--- config.mk ---
export PLATFORM = asap7
export DESIGN_NAME = zapper_detector
export DESIGN_NICKNAME = d
export VERILOG_FILES = /design/src/rtl/zapper_pkg.sv /design/src/rtl/zapper_debounce.sv /design/src/rtl/zapper_detector.sv
export SDC_FILE = /design/constraint.sdc
export NUM_CORES = 1
export LEC_CHECK = 0
export ABC_AREA = 1
export BUFFER_PORTS_ARGS = -buffer_cell BUFx2_ASAP7_75t_R
export CAP_MARGIN = 20
export CORE_MARGIN = 1
export CORE_UTILIZATION = 35
export CORNER = TC
export CTS_BUF_LIST = BUFx8_ASAP7_75t_R BUFx16f_ASAP7_75t_R
export DETAILED_ROUTE_END_ITERATION = 6
export HOLD_SLACK_MARGIN = 5.0
export PLACE_DENSITY_LB_ADDON = 0.05
export SLEW_MARGIN = 10
export SYNTH_ARGS = -nofsm -noshare
export SYNTH_HDL_FRONTEND = slang
export SYNTH_SLANG_ARGS = --single-unit
--- constraint.sdc ---
# times in ps, capacitances in fF
create_clock -name clk -period 390 [get_ports clk]
set_clock_uncertainty 10 [all_clocks]
set_input_delay 78 -clock clk [delete_from_list [all_inputs] [get_ports clk]]
set_output_delay 78 -clock clk [all_outputs]
set_load 3 [all_outputs]
--- src/rtl/zapper_pkg.sv ---
`default_nettype none
// ============================================================================
// Module      : zapper_pkg
// Description : Shared types and constants for the zapper light-gun front end.
//               The screen pattern generator imports the same phase type so
//               its flash sequence and the detector stay in lock-step.
// Contents    : zapper_phase_t - shot phase (idle, black, white, held)
//               SYNC_STAGES    - depth of the input synchronizers
//               fits_width()   - true when a value is representable in w bits
// Revision    : 1.0 - initial release
// ============================================================================
package zapper_pkg;

  typedef enum logic [1:0] {
    Z_IDLE  = 2'd0,
    Z_BLACK = 2'd1,
    Z_WHITE = 2'd2,
    Z_HELD  = 2'd3
  } zapper_phase_t;

  localparam int SYNC_STAGES = 2;

  // Used by the elaboration checks on the counter thresholds.
  function automatic bit fits_width(input longint value, input int width);
    return (value >= 0) && (value < (64'sd1 <<< width));
  endfunction

endpackage
`default_nettype wire

--- src/rtl/zapper_debounce.sv ---
`default_nettype none
// ============================================================================
// Module      : zapper_debounce
// Description : Synchronizes an asynchronous button input and accepts a level
//               change only after it has been stable for DEBOUNCE_CYCLES
//               consecutive clk samples. Latency from a clean input edge to
//               the output edge is SYNC_STAGES + DEBOUNCE_CYCLES clk.
// Ports       : clk   in  clock
//               rst_n in  asynchronous active-low reset
//               in    in  raw asynchronous button level
//               out   out debounced level (0 after reset)
// Revision    : 1.0 - initial release
// ============================================================================
module zapper_debounce import zapper_pkg::*; #(
  parameter int DEBOUNCE_CYCLES = 250000,
  parameter int SYNC_STAGES     = zapper_pkg::SYNC_STAGES
) (
  input  logic clk,
  input  logic rst_n,
  input  logic in,
  output logic out
);

  localparam int            CW      = (DEBOUNCE_CYCLES > 1) ? $clog2(DEBOUNCE_CYCLES) : 1;
  localparam logic [CW-1:0] CNT_TOP = CW'(DEBOUNCE_CYCLES - 1);

  if (DEBOUNCE_CYCLES < 1) begin : g_chk_cycles
    $error("zapper_debounce: DEBOUNCE_CYCLES must be at least 1");
  end
  if (SYNC_STAGES < 2) begin : g_chk_sync
    $error("zapper_debounce: SYNC_STAGES must be at least 2");
  end

  logic [SYNC_STAGES-1:0] sync;
  logic                   synced;
  logic [CW-1:0]          cnt;

  always_ff @(posedge clk or negedge rst_n) begin
    if (!rst_n) begin
      sync <= '0;
    end else begin
      sync <= {sync[SYNC_STAGES-2:0], in};
    end
  end

  assign synced = sync[SYNC_STAGES-1];

  // The counter only runs while the synchronized input disagrees with the
  // accepted level; any bounce back to the accepted level restarts it.
  always_ff @(posedge clk or negedge rst_n) begin
    if (!rst_n) begin
      cnt <= '0;
      out <= 1'b0;
    end else if (synced == out) begin
      cnt <= '0;
    end else if (cnt == CNT_TOP) begin
      cnt <= '0;
      out <= ~out;
    end else begin
      cnt <= cnt + CW'(1);
    end
  end

endmodule
`default_nettype wire

--- src/rtl/zapper_detector.sv ---
`default_nettype none
// ============================================================================
// Module      : zapper_detector
// Description : Duck Hunt light-gun front end. Debounces the trigger,
//               synchronizes the photodiode, follows the shot flash sequence
//               frame by frame (black frame, then white hit-box frame) and
//               declares a hit only when the white frame was bright and the
//               black frame was dark.
// Ports       : clk         in  pixel clock
//               rst_n       in  asynchronous active-low reset
//               frame_start in  1-clk pulse at the frame boundary
//               valid       in  active-video qualifier
//               trigger_in  in  raw trigger button, asynchronous, active-high
//               light_in    in  raw photodiode, polarity set by LIGHT_ACT_LOW
//               trigger     out debounced trigger level
//               detect      out hit flag during the white frame
//               shot_hit    out 1-clk pulse at the end of a hitting shot
//               shot_miss   out 1-clk pulse at the end of a missing shot
//               phase       out current shot phase
// Revision    : 1.0 - initial release
// ============================================================================
module zapper_detector import zapper_pkg::*; #(
  parameter int DEBOUNCE_CYCLES = 250000,
  parameter int HIT_THRESHOLD   = 64,
  parameter int BLACK_MAX       = 16,
  parameter int LIGHT_ACT_LOW   = 1,
  parameter int CNT_W           = 16
) (
  input  logic          clk,
  input  logic          rst_n,
  input  logic          frame_start,
  input  logic          valid,
  input  logic          trigger_in,
  input  logic          light_in,
  output logic          trigger,
  output logic          detect,
  output logic          shot_hit,
  output logic          shot_miss,
  output zapper_phase_t phase
);

  localparam logic [CNT_W-1:0] CNT_MAX    = '1;
  localparam logic [CNT_W-1:0] HIT_LIMIT  = CNT_W'(HIT_THRESHOLD);
  localparam logic [CNT_W-1:0] BLACK_LIM  = CNT_W'(BLACK_MAX);
  localparam logic             LIGHT_LOW  = (LIGHT_ACT_LOW != 0);

  if (!fits_width(longint'(HIT_THRESHOLD), CNT_W)) begin : g_chk_hit
    $error("zapper_detector: HIT_THRESHOLD does not fit in CNT_W bits");
  end
  if (!fits_width(longint'(BLACK_MAX), CNT_W)) begin : g_chk_black
    $error("zapper_detector: BLACK_MAX does not fit in CNT_W bits");
  end

  // --------------------------------------------------------------------------
  // Trigger debounce
  // --------------------------------------------------------------------------
  zapper_debounce #(
    .DEBOUNCE_CYCLES (DEBOUNCE_CYCLES),
    .SYNC_STAGES     (SYNC_STAGES)
  ) u_debounce (
    .clk   (clk),
    .rst_n (rst_n),
    .in    (trigger_in),
    .out   (trigger)
  );

  // --------------------------------------------------------------------------
  // Photodiode synchronizer. Reset to the "no light" level so the first clks
  // after reset never look like a bright sample.
  // --------------------------------------------------------------------------
  logic [SYNC_STAGES-1:0] light_sync;
  logic                   light;

  always_ff @(posedge clk or negedge rst_n) begin
    if (!rst_n) begin
      light_sync <= {SYNC_STAGES{LIGHT_LOW}};
    end else begin
      light_sync <= {light_sync[SYNC_STAGES-2:0], light_in};
    end
  end

  assign light = light_sync[SYNC_STAGES-1] ^ LIGHT_LOW;

  // --------------------------------------------------------------------------
  // Shot phase FSM. Every transition is tied to a frame boundary so the
  // detector walks through the same frames the pattern generator draws.
  // --------------------------------------------------------------------------
  zapper_phase_t    state;
  zapper_phase_t    state_next;
  logic             enter_black;
  logic             leave_white;
  logic             hit_now;
  logic [CNT_W-1:0] black_cnt;
  logic [CNT_W-1:0] white_cnt;

  always_ff @(posedge clk or negedge rst_n) begin
    if (!rst_n) begin
      state <= Z_IDLE;
    end else begin
      state <= state_next;
    end
  end

  always_comb begin
    state_next  = state;
    enter_black = 1'b0;
    leave_white = 1'b0;
    if (frame_start) begin
      case (state)
        Z_IDLE: begin
          if (trigger) begin
            state_next  = Z_BLACK;
            enter_black = 1'b1;
          end
        end
        Z_BLACK: state_next = Z_WHITE;
        Z_WHITE: begin
          state_next  = Z_HELD;
          leave_white = 1'b1;
        end
        Z_HELD: begin
          if (!trigger) begin
            state_next = Z_IDLE;
          end
        end
        default: state_next = Z_IDLE;
      endcase
    end
  end

  assign phase = state;

  // --------------------------------------------------------------------------
  // Light sample counters. The frame_start cycle itself is never counted, and
  // the counts are kept after the white frame so the verdict can use them.
  // --------------------------------------------------------------------------
  always_ff @(posedge clk or negedge rst_n) begin
    if (!rst_n) begin
      black_cnt <= '0;
      white_cnt <= '0;
    end else if (enter_black) begin
      black_cnt <= '0;
      white_cnt <= '0;
    end else if (!frame_start && valid && light) begin
      if (state == Z_BLACK && black_cnt != CNT_MAX) begin
        black_cnt <= black_cnt + CNT_W'(1);
      end
      if (state == Z_WHITE && white_cnt != CNT_MAX) begin
        white_cnt <= white_cnt + CNT_W'(1);
      end
    end
  end

  assign hit_now = (white_cnt >= HIT_LIMIT) && (black_cnt <= BLACK_LIM);

  // --------------------------------------------------------------------------
  // Detect and verdict pulses. detect is cleared by the same edge that leaves
  // the white frame, so anything sampling on that frame_start still sees it.
  // --------------------------------------------------------------------------
  always_ff @(posedge clk or negedge rst_n) begin
    if (!rst_n) begin
      detect    <= 1'b0;
      shot_hit  <= 1'b0;
      shot_miss <= 1'b0;
    end else begin
      detect    <= (state == Z_WHITE) && !frame_start && hit_now;
      shot_hit  <= leave_white && hit_now;
      shot_miss <= leave_white && !hit_now;
    end
  end

endmodule
`default_nettype wire

== Word-level counts from Yosys, hierarchy flattened ==
Cells that the tools add are included.

* $add $sub $neg: 3
* $lt $le $gt $ge: 2
* Eq/ne operators: 9
* Mux-type cells: 16
* Bitwise logic cells: 3
* Reductions and logical operators: 19

{| class="wikitable"
|+ Operators by type and width
! cell !! number
|-
| 16-bit two-way mux || 6
|-
| 18-bit two-way mux || 2
|-
| 16-bit by 1-bit adder with 16-bit output, second input constant || 2
|-
| 16-bit inequality test, second input constant || 2
|-
| 18-bit by 1-bit adder with 18-bit output, second input constant || 1
|-
| 18-bit equality test, second input constant || 1
|-
| 16-bit by 7-bit greater-or-equal comparator with 1-bit output, second input constant || 1
|-
| 16-bit by 5-bit <= comparator with 1-bit output, second input constant || 1
|-
| 1-bit logical AND || 9
|-
| 2-bit one-hot mux with 4 select lines || 1
|-
| 2-bit AND reduction || 3
|-
| 2-bit nonzero test || 3
|-
| 1-bit two-way mux || 5
|-
| 2-bit equality test, second input constant || 2
|-
| 2-bit two-way mux || 2
|-
| 1-bit NOT || 3
|-
| 3-bit AND reduction || 1
|-
| 2-bit by 1-bit equality test with 1-bit output, second input constant || 1
|-
| 1-bit zero test || 2
|-
| 2-bit zero test || 1
|-
| 2-bit by 1-bit inequality test with 1-bit output, second input constant || 1
|-
| 2-bit inequality test, second input constant || 1
|-
| 1-bit equality test || 1
|}

* Bits in registers: 60
* Bits of input ports: 6
* Output and inout bits: 6

== Logic depth before layout (Yosys ltp) ==
Gate-level depths: netlist (run 1).

* Depth after elaboration: 5
* Depth in mapped cells: 8

== Modules after synthesis ==
A second synthesis (run 1) with hierarchy kept.

* Cells, all modules: 399
* Area total of the unflattened synthesis: 54.748 sq um

{| class="wikitable"
|+ Modules (own cells, without submodules)
! module !! instances !! cells each !! area an instance (sq um) !! sequential area each (sq um)
|-
| zapper_detector || 1 || 280 || 37.835 || 14.784
|-
| zapper_debounce || 1 || 119 || 16.913 || 7.961
|}

== Worst setup path after synthesis (run 1) ==
OpenSTA, ideal clock, no wires.

* Kind: reg2reg
* Start point: register white_cnt[0]
* End point: register white_cnt[0]
* Setup time: 19.0 ps
* Arrival time: 265.4 ps
* Data required time: 361.0 ps
* Slack: 95.6 ps
* Cell stages (with the launch flop): 8
* Clock period less this slack: 294.4 ps
* Cells stage by stage: DFFASRHQNx1 NOR2x2 NAND2x2 NOR2x2 AOI21x1 INVx2 NAND2x1 OA21x2

* Word-level cells in the longest chain between the ends: 4
* Elaborated cells on any way between the ends: 8

{| class="wikitable"
|+ RTL lines
! item !! RTL line !! source
|-
| from (decl) || zapper_detector.sv:94 || <nowiki>logic [CNT_W-1:0] white_cnt;</nowiki>
|-
| from (signal assigned) || zapper_detector.sv:149 || <nowiki>white_cnt <= white_cnt + CNT_W'(1);</nowiki>
|-
| 16-bit by 1-bit adder with 16-bit output / 16-bit inequality test (equally long branches) || zapper_detector.sv:149, zapper_detector.sv:148 ||
|-
| 16-bit two-way mux / 1-bit logical AND (equally long branches) || zapper_detector.sv:148 || <nowiki>if (state == Z_WHITE && white_cnt != CNT_MAX) begin</nowiki>
|-
| 16-bit two-way mux / 2-bit nonzero test (equally long branches) || -- ||
|-
| 16-bit two-way mux / 2-bit AND reduction (equally long branches) || -- ||
|}

Several ways; a longest one is shown, not always the timed one. The select of a mux whose other input is x is not followed.
A chain may end at the register's enable or synchronous reset.

== Final worst setup path (run 1) ==
* Start point: register black_cnt[0]
* End point: register black_cnt[14]

* Word-level cells in the longest chain between the ends: 4
* Elaborated cells on any way between the ends: 8

{| class="wikitable"
|+ RTL lines
! item !! RTL line !! source
|-
| from (decl) || zapper_detector.sv:93 || <nowiki>logic [CNT_W-1:0] black_cnt;</nowiki>
|-
| from (signal assigned) || zapper_detector.sv:146 || <nowiki>black_cnt <= black_cnt + CNT_W'(1);</nowiki>
|-
| 16-bit by 1-bit adder with 16-bit output / 16-bit inequality test (equally long branches) || zapper_detector.sv:146, zapper_detector.sv:145 ||
|-
| 16-bit two-way mux / 1-bit logical AND (equally long branches) || zapper_detector.sv:145 || <nowiki>if (state == Z_BLACK && black_cnt != CNT_MAX) begin</nowiki>
|-
| 16-bit two-way mux / 2-bit nonzero test (equally long branches) || -- ||
|-
| 16-bit two-way mux / 2-bit AND reduction (equally long branches) || -- ||
|}

Several ways; a longest one is shown, not always the timed one. The select of a mux whose other input is x is not followed.

==> results of run 1 <==
cell usage after synthesis, drive strengths merged:
library cell  number  area, sq um
AND2              25         2.19
AND3              15         1.31
AND4               8        0.816
AO21              14         1.22
AOI21             21         2.45
AOI211             1        0.175
AOI22              1        0.146
BUF                9        0.758
DFFASRHQN         60         22.7
INV               50         2.25
NAND2             57         5.10
NAND3             18         2.89
NOR2              79         7.26
NOR3               2        0.321
OA21               8        0.816
OAI21             30         3.50
OR2                1       0.0875
TIEHI              1       0.0437
XNOR2              1        0.160
XOR2              12         1.92
worst max-delay path: stages (launching register included):
cell	delay, ps
DFFASRHQNx1	74
NOR2x2	27
NAND2x2	26
NOR2x2	32
AOI21x1	50
NOR2x2	44
NAND2x1	25
OAI21x1	13
logic make-up after synthesis:
group           synth area share [%]
other cells                   0.0779
xor+xnor                        3.71
flops                           40.5
compound gates                  14.8
simple gates                    35.6
buf+inv                         5.35
where the power goes:
group | internal [mW] | leakage [nW] | switching [mW]
logic | 0.0690 | 32.6 | 0.0915
clock network | 0.0929 | 2.90 | 0.0770
registers | 0.172 | 9.80 | 0.0370
total | 0.334 | 45.3 | 0.206
per-layer routing:
| metal | vias up | global-route usage [%] | share of wire, % | wire, um |
|---|---|---|---|---|
| M3 | 87 | 11.3 | 48 | 449 |
| M1 | 1408 | - | - | - |
| M4 | 13 | 1.43 | 4.6 | 43 |
| M5 | 0 | 2.19 | 2.2 | 21 |
| M2 | 1962 | 13.7 | 45 | 429 |
| M7 | - | 0 | 0 | 0 |
| M6 | 0 | 0 | 0 | 0 |
placed cells by master, fill, tap and decap left out:
master and count:
NOR2x1 73, DFFASRHQNx1 60, TIEHIx1 60, NAND2x1 55, INVx1 46, OAI21x1 30, AND2x2 25, AOI21x1 21
NAND3x1 18, AND3x1 15, AO21x1 14, XOR2x2 12, BUFx2 11, BUFx8 10, AND4x1 8, OA21x2 8
INVx2 6, NOR2x2 6, BUFx3 6, NOR3x1 2, NAND2x2 2, INVx4 2, OR2x2 1, AOI211x1 1
AOI22x1 1, XNOR2x2 1, INVx5 1, INVx3 1, BUFx6f 1
per-stage QoR:
step	hold slack [ps]	cell area (sq um)	utilization, %	setup slack, ps
2_1_floorplan	36.6	58.7	-	95.6
3_3_place_gp	38.5	62.1	39.6	71.0
3_5_place_dp	39.0	62.1	39.6	67.9
4_1_cts	13.1	64.4	41.0	73.7
5_1_grt	11.1	64.4	41.0	64.1
6_report	15.1	64.4	41.0	76.6
sequential cells by signal (all words and copies together), names as in the netlist:
register and cells:
black_cnt 16, detect 1, light_sync 2, phase 2, shot_hit 1, shot_miss 1, u_debounce.cnt 18, u_debounce.out 1
u_debounce.sync 2, white_cnt 16
path summary, 6_finish.rpt:
| kind | slack (ps) | endpoint |
|---|---|---|
| worst min-delay path | 15 | u_debounce.sync[0] |
| max in group asynchronous | 254 | u_debounce.cnt[12] |
| worst max-delay path | 77 | black_cnt[14] |
| min in group asynchronous | 29 | black_cnt[10] |
| worst max register to register | 77 | black_cnt[14] |
| worst min register to register | 37 | u_debounce.sync[1] |
final cells by class:
class                           count  area [sq um]  share of cell area, %
Multi-Input combinational cell    293          30.4                   47.2
Sequential cell                    60          22.7                   35.3
Tap cell                           92          2.68                   4.17
Tie cell                           60          2.62                   4.08
Inverter                           50          2.25                   3.49
Clock buffer                       10          1.75                   2.72
Timing Repair Buffer               18          1.47                   2.29
Clock inverter                      6         0.467                  0.725
==> impl_metrics.toml, run 1 <==
[run_status]
status = "completed"

[worst_setup_path]
critPathCaptureType = "flop"
worstReg2RegStart = "black_cnt[0]"
start_kind = "flop"
r2r_cells = 7
worstPathArrival_ps = 350
crit_required_ps = 427
crit_start = "black_cnt[0]"
critPathKind = "reg2reg"
critPathMaxFanout = 9

[run]
drv_cap = 0

[route]
drt-initial-drc-count = 81
wire_per_inst_um = 1.60
routed_wirelength_um = 943
via_count = 3470
avgViaCountPerCell = 5.89
dr.pass1.iters = 4
drc_errors = 0
ant_nets = 0

[clocking]
h-tree-depth = 3
cts_root_buf = "BUFx8"
post_cts_resized = 0
cts_hold_buf = 0
clk_pin_slew_ps = 16
cts_tree = "built"
clockBufferDepth = 2
clk_latency_ps = 53
cts_buffers = 9
clock_sinks = 60
post-cts-setup-buffers = 0

[min_path]
hp-start = "trigger_in"
hold_path_class = "in2reg"
hold_depth = 1

[placement]
hpwl_um = 711
dp.cells = 573
gp_congestion = 0.543
portBuffers = 11

[cells_and_area]
area_growth_pct = 14.6
layout.cells.non_filler = 589
num-fill-cells = 793
antenna_cells = 0
drive_gt1_share_pct = 18.7
nets = 498

[synth]
netlist_instances = 413
ys_warn_count = 1
ys_ff_latch = 60
syn_area_sq_um = 56.2
ys_seq_area_share_pct = 40.5
avgSynthCellArea_sq_um = 0.136
synth.distinct_cells = 25

[timing]
setup_viol = 0
final_max_slew_viol_count = 0
tightest_slew_ps = 116
max_slew_margin_pct = 63.7
layout_min_cycle_time_ps = 313
rsz0062_at_grt = "no"
fin_tns_setup_ps = 0
post-route-period-util_pct = 80.4
finalHoldViolations = 0
max_freq_mhz = 3190

[floorplanning]
top_level_ports = 12
dieHeight_um = 14.7
die_area_sq_um = 215
coreArea_sq_um = 157
rows = 46
start_util_pct = 35.8
die_w_um = 14.7

[power]
power_mw = 0.539
p_leak_nw = 45.3
peakVddDrop_mv = 2.51
p_per_area_nw_per_um2 = 8380

[global_route]
grt_pass1_wl_um = 1580
grt_usage_pct = 5.84
grt_pass1_vias = 3296
grt_max_degree = 38
overflow = 0
Power figures use the tool's default switching activity.
==> run 2, diff against run 1 <==
- ABC_AREA: 1 -> 0
- clock period: 390 -> 320 ps (I/O delays scaled with it)
==> impl_metrics.toml, run 2 <==
[run_status]
status = "completed"

[power]
p_leak_nw = 38.9
p_per_area_nw_per_um2 = 11600
power_mw = 0.636
peakVddDrop_mv = 4.98

[synth]
syn_area_sq_um = 43.6
synth_area_leaders = "DFFASRHQNx1 (52%), OAI21x1 (6.7%), OA211x2 (4.3%)"
synthArstFlopShare_pct = 100
synth_flop_cell = "DFFASRHQNx1"
ys_seq_area_share_pct = 52.2
netlist_instances = 274
yosysTopAreaCell = "DFFASRHQNx1"
ys_warn_count = 1
yosysMostFrequentCell = "DFFASRHQNx1"
ys_ff_latch = 60
synthDominantCellAreaShare_pct = 52.2
synth.distinct_cells = 30
synth_common_cells = "DFFASRHQNx1 (60), OAI21x1 (25), AND3x1 (20)"
avgSynthCellArea_sq_um = 0.159

[global_route]
use_m2_pct = 13.9
grtUsagem3_pct = 12.0
overflow = 0
grt_pass1_vias = 2845
use_m4_pct = 1.61
busiest_layer = "M2"
grt_usage_pct = 6.11
grt_max_degree = 28
grt_pass1_wl_um = 1360

[route]
avgViaCountPerCell = 6.34
via_count = 3020
wl_m2_um = 348
drc_errors = 0
routed_wirelength_um = 818
wire_per_inst_um = 1.72
ant_nets = 0
drt-initial-drc-count = 40
routed-wl-m4_um = 34
m3WireLength_um = 414
dr.pass1.iters = 2

[cells_and_area]
largest_reg_flops = 18
drive_gt1_share_pct = 31.5
final_cell_mix = "DFFASRHQNx1 (60), TIEHIx1 (60), BUFx3 (37)"
stdcell_area_sq_um = 54.9
antenna_cells = 0
nets = 396
layout.cells.non_filler = 476
regMostFlops = "u_debounce.cnt"
area_growth_pct = 26.0
reg_top3 = "u_debounce.cnt: 18 flops, black_cnt: 16 flops, white_cnt: 16 flops"

[min_path]
hold_path_class = "in2async"

[placement]
postPlaceCellArea_sq_um = 52.1
gp_congestion = 0.516
dp.cells = 455
hpwl_um = 586
portBuffers = 11

[clocking]
cts_tree = "built"
clk_latency_ps = 52
cts_buffers = 9
clk_pin_slew_ps = 14
h-tree-depth = 3
clockBufferDepth = 2
cts_root_buf = "BUFx8"
clock_sinks = 60

[floorplanning]
die_area_sq_um = 173
dieHeight_um = 13.2
die_w_um = 13.2
start_util_pct = 35.4
top_level_ports = 12
coreArea_sq_um = 123
rows = 41

[timing]
final_max_slew_viol_count = 0
post-route-period-util_pct = 98.4
tightest_slew_ps = 124
layout_min_cycle_time_ps = 315
finalHoldViolations = 0
max_slew_margin_pct = 61.3
fin_tns_setup_ps = 0
rsz0062_at_grt = "yes"
max_freq_mhz = 3180
setup_viol = 0

[worst_setup_path]
critPathMaxFanout = 6
crit_required_ps = 345
cp_slowest_stage_delay_ps = 69
cp_slowest_cell = "DFFASRHQNx1"
worstPathArrival_ps = 340
critPathCaptureType = "flop"
r2r_cells = 5
start_kind = "flop"
cp_common_cell = "OR4x2"
critPathKind = "reg2reg"
crit_chain = "OR4x1 -> OR4x2 -> OR4x2 -> XOR2x2 -> AND2x2"

[run]
drv_cap = 0
## run 2: final cells by class
cell class | count | area [sq um]
Clock buffer | 13 | 2.27
Clock inverter | 2 | 0.102
Fill cell | 653 | 68.2
Inverter | 19 | 0.831
Multi-Input combinational cell | 187 | 19.3
Sequential cell | 60 | 22.7
Tap cell | 82 | 2.39
Tie cell | 60 | 2.62
Timing Repair Buffer | 53 | 4.62
## run 2: report_power, final
group | switching [mW] | leakage, nW | internal, mW
Sequential | 0.0262 | 10.0 | 0.213
Clock | 0.0823 | 3.18 | 0.138
Combinational | 0.0834 | 25.7 | 0.0941
Total | 0.192 | 38.9 | 0.445
## run 2: routing by layer
| metal | vias up | part of all wire (%) |
|---|---|---|
| M1 | 1167 | - |
| M2 | 1756 | 43 |
| M3 | 80 | 51 |
| M4 | 17 | 4.2 |
| M5 | 0 | 2.6 |
| M6 | 0 | 0 |
| M7 | - | 0 |
## run 2: cell families (layout without fill, tap and decap cells)
group | count (synthesis) | in the layout | share of synthesized area, %
AND/OR/NAND/NOR | 122 | 122 | 26.4
flip-flops | 60 | 60 | 52.2
AO/OA/AOI/OAI | 57 | 57 | 15.0
buffers and inverters | 26 | 87 | 3.41
XOR/XNOR | 7 | 7 | 2.57
adder cells (fa/ha/maj) | 1 | 1 | 0.301
other | 1 | 60 | 0.100
## run 2: what timing repair did
action | 4_1_cts | 5_1_grt
gates resized for setup | 0 | 1
setup buffers | 1 | 3
hold buffers | 2 | 0
hold endpoints to repair | 2 | 0
endpoints found under the setup margin | 1 | 5
pin swaps | 1 | 5
## run 2: worst max-delay path, delay by kind of cell, from the launching register on
family	cells	cell delay, ps
and+or+nand+nor	4	179
DFF	1	69
xor gates and xnor gates	1	38
## run 2: path summary, 6_finish.rpt
check | start | end | slack, ps
setup / recovery | black_cnt[0] | black_cnt[8] | 5
hold / removal | rst_n | white_cnt[12] | 16
setup reg to reg | black_cnt[0] | black_cnt[8] | 5
hold reg to reg | light_sync[0] | light_sync[1] | 39
max in group asynchronous | rst_n | shot_miss | 198
min in group clk | trigger_in | u_debounce.sync[0] | 20
## run 2: through the flow
| step | utilization, % | setup WS (ps) | hold WS, ps |
|---|---|---|---|
| 6_report | 44.6 | 5.15 | 15.7 |
| 5_1_grt | 44.6 | -0.497 | 16.9 |
| 4_1_cts | 44.4 | 0.742 | 17.6 |
| 3_5_place_dp | 42.3 | 1.61 | 42.5 |
| 3_3_place_gp | 42.3 | 4.97 | 42.2 |
| 2_1_floorplan | - | -3.88 | 27.3 |
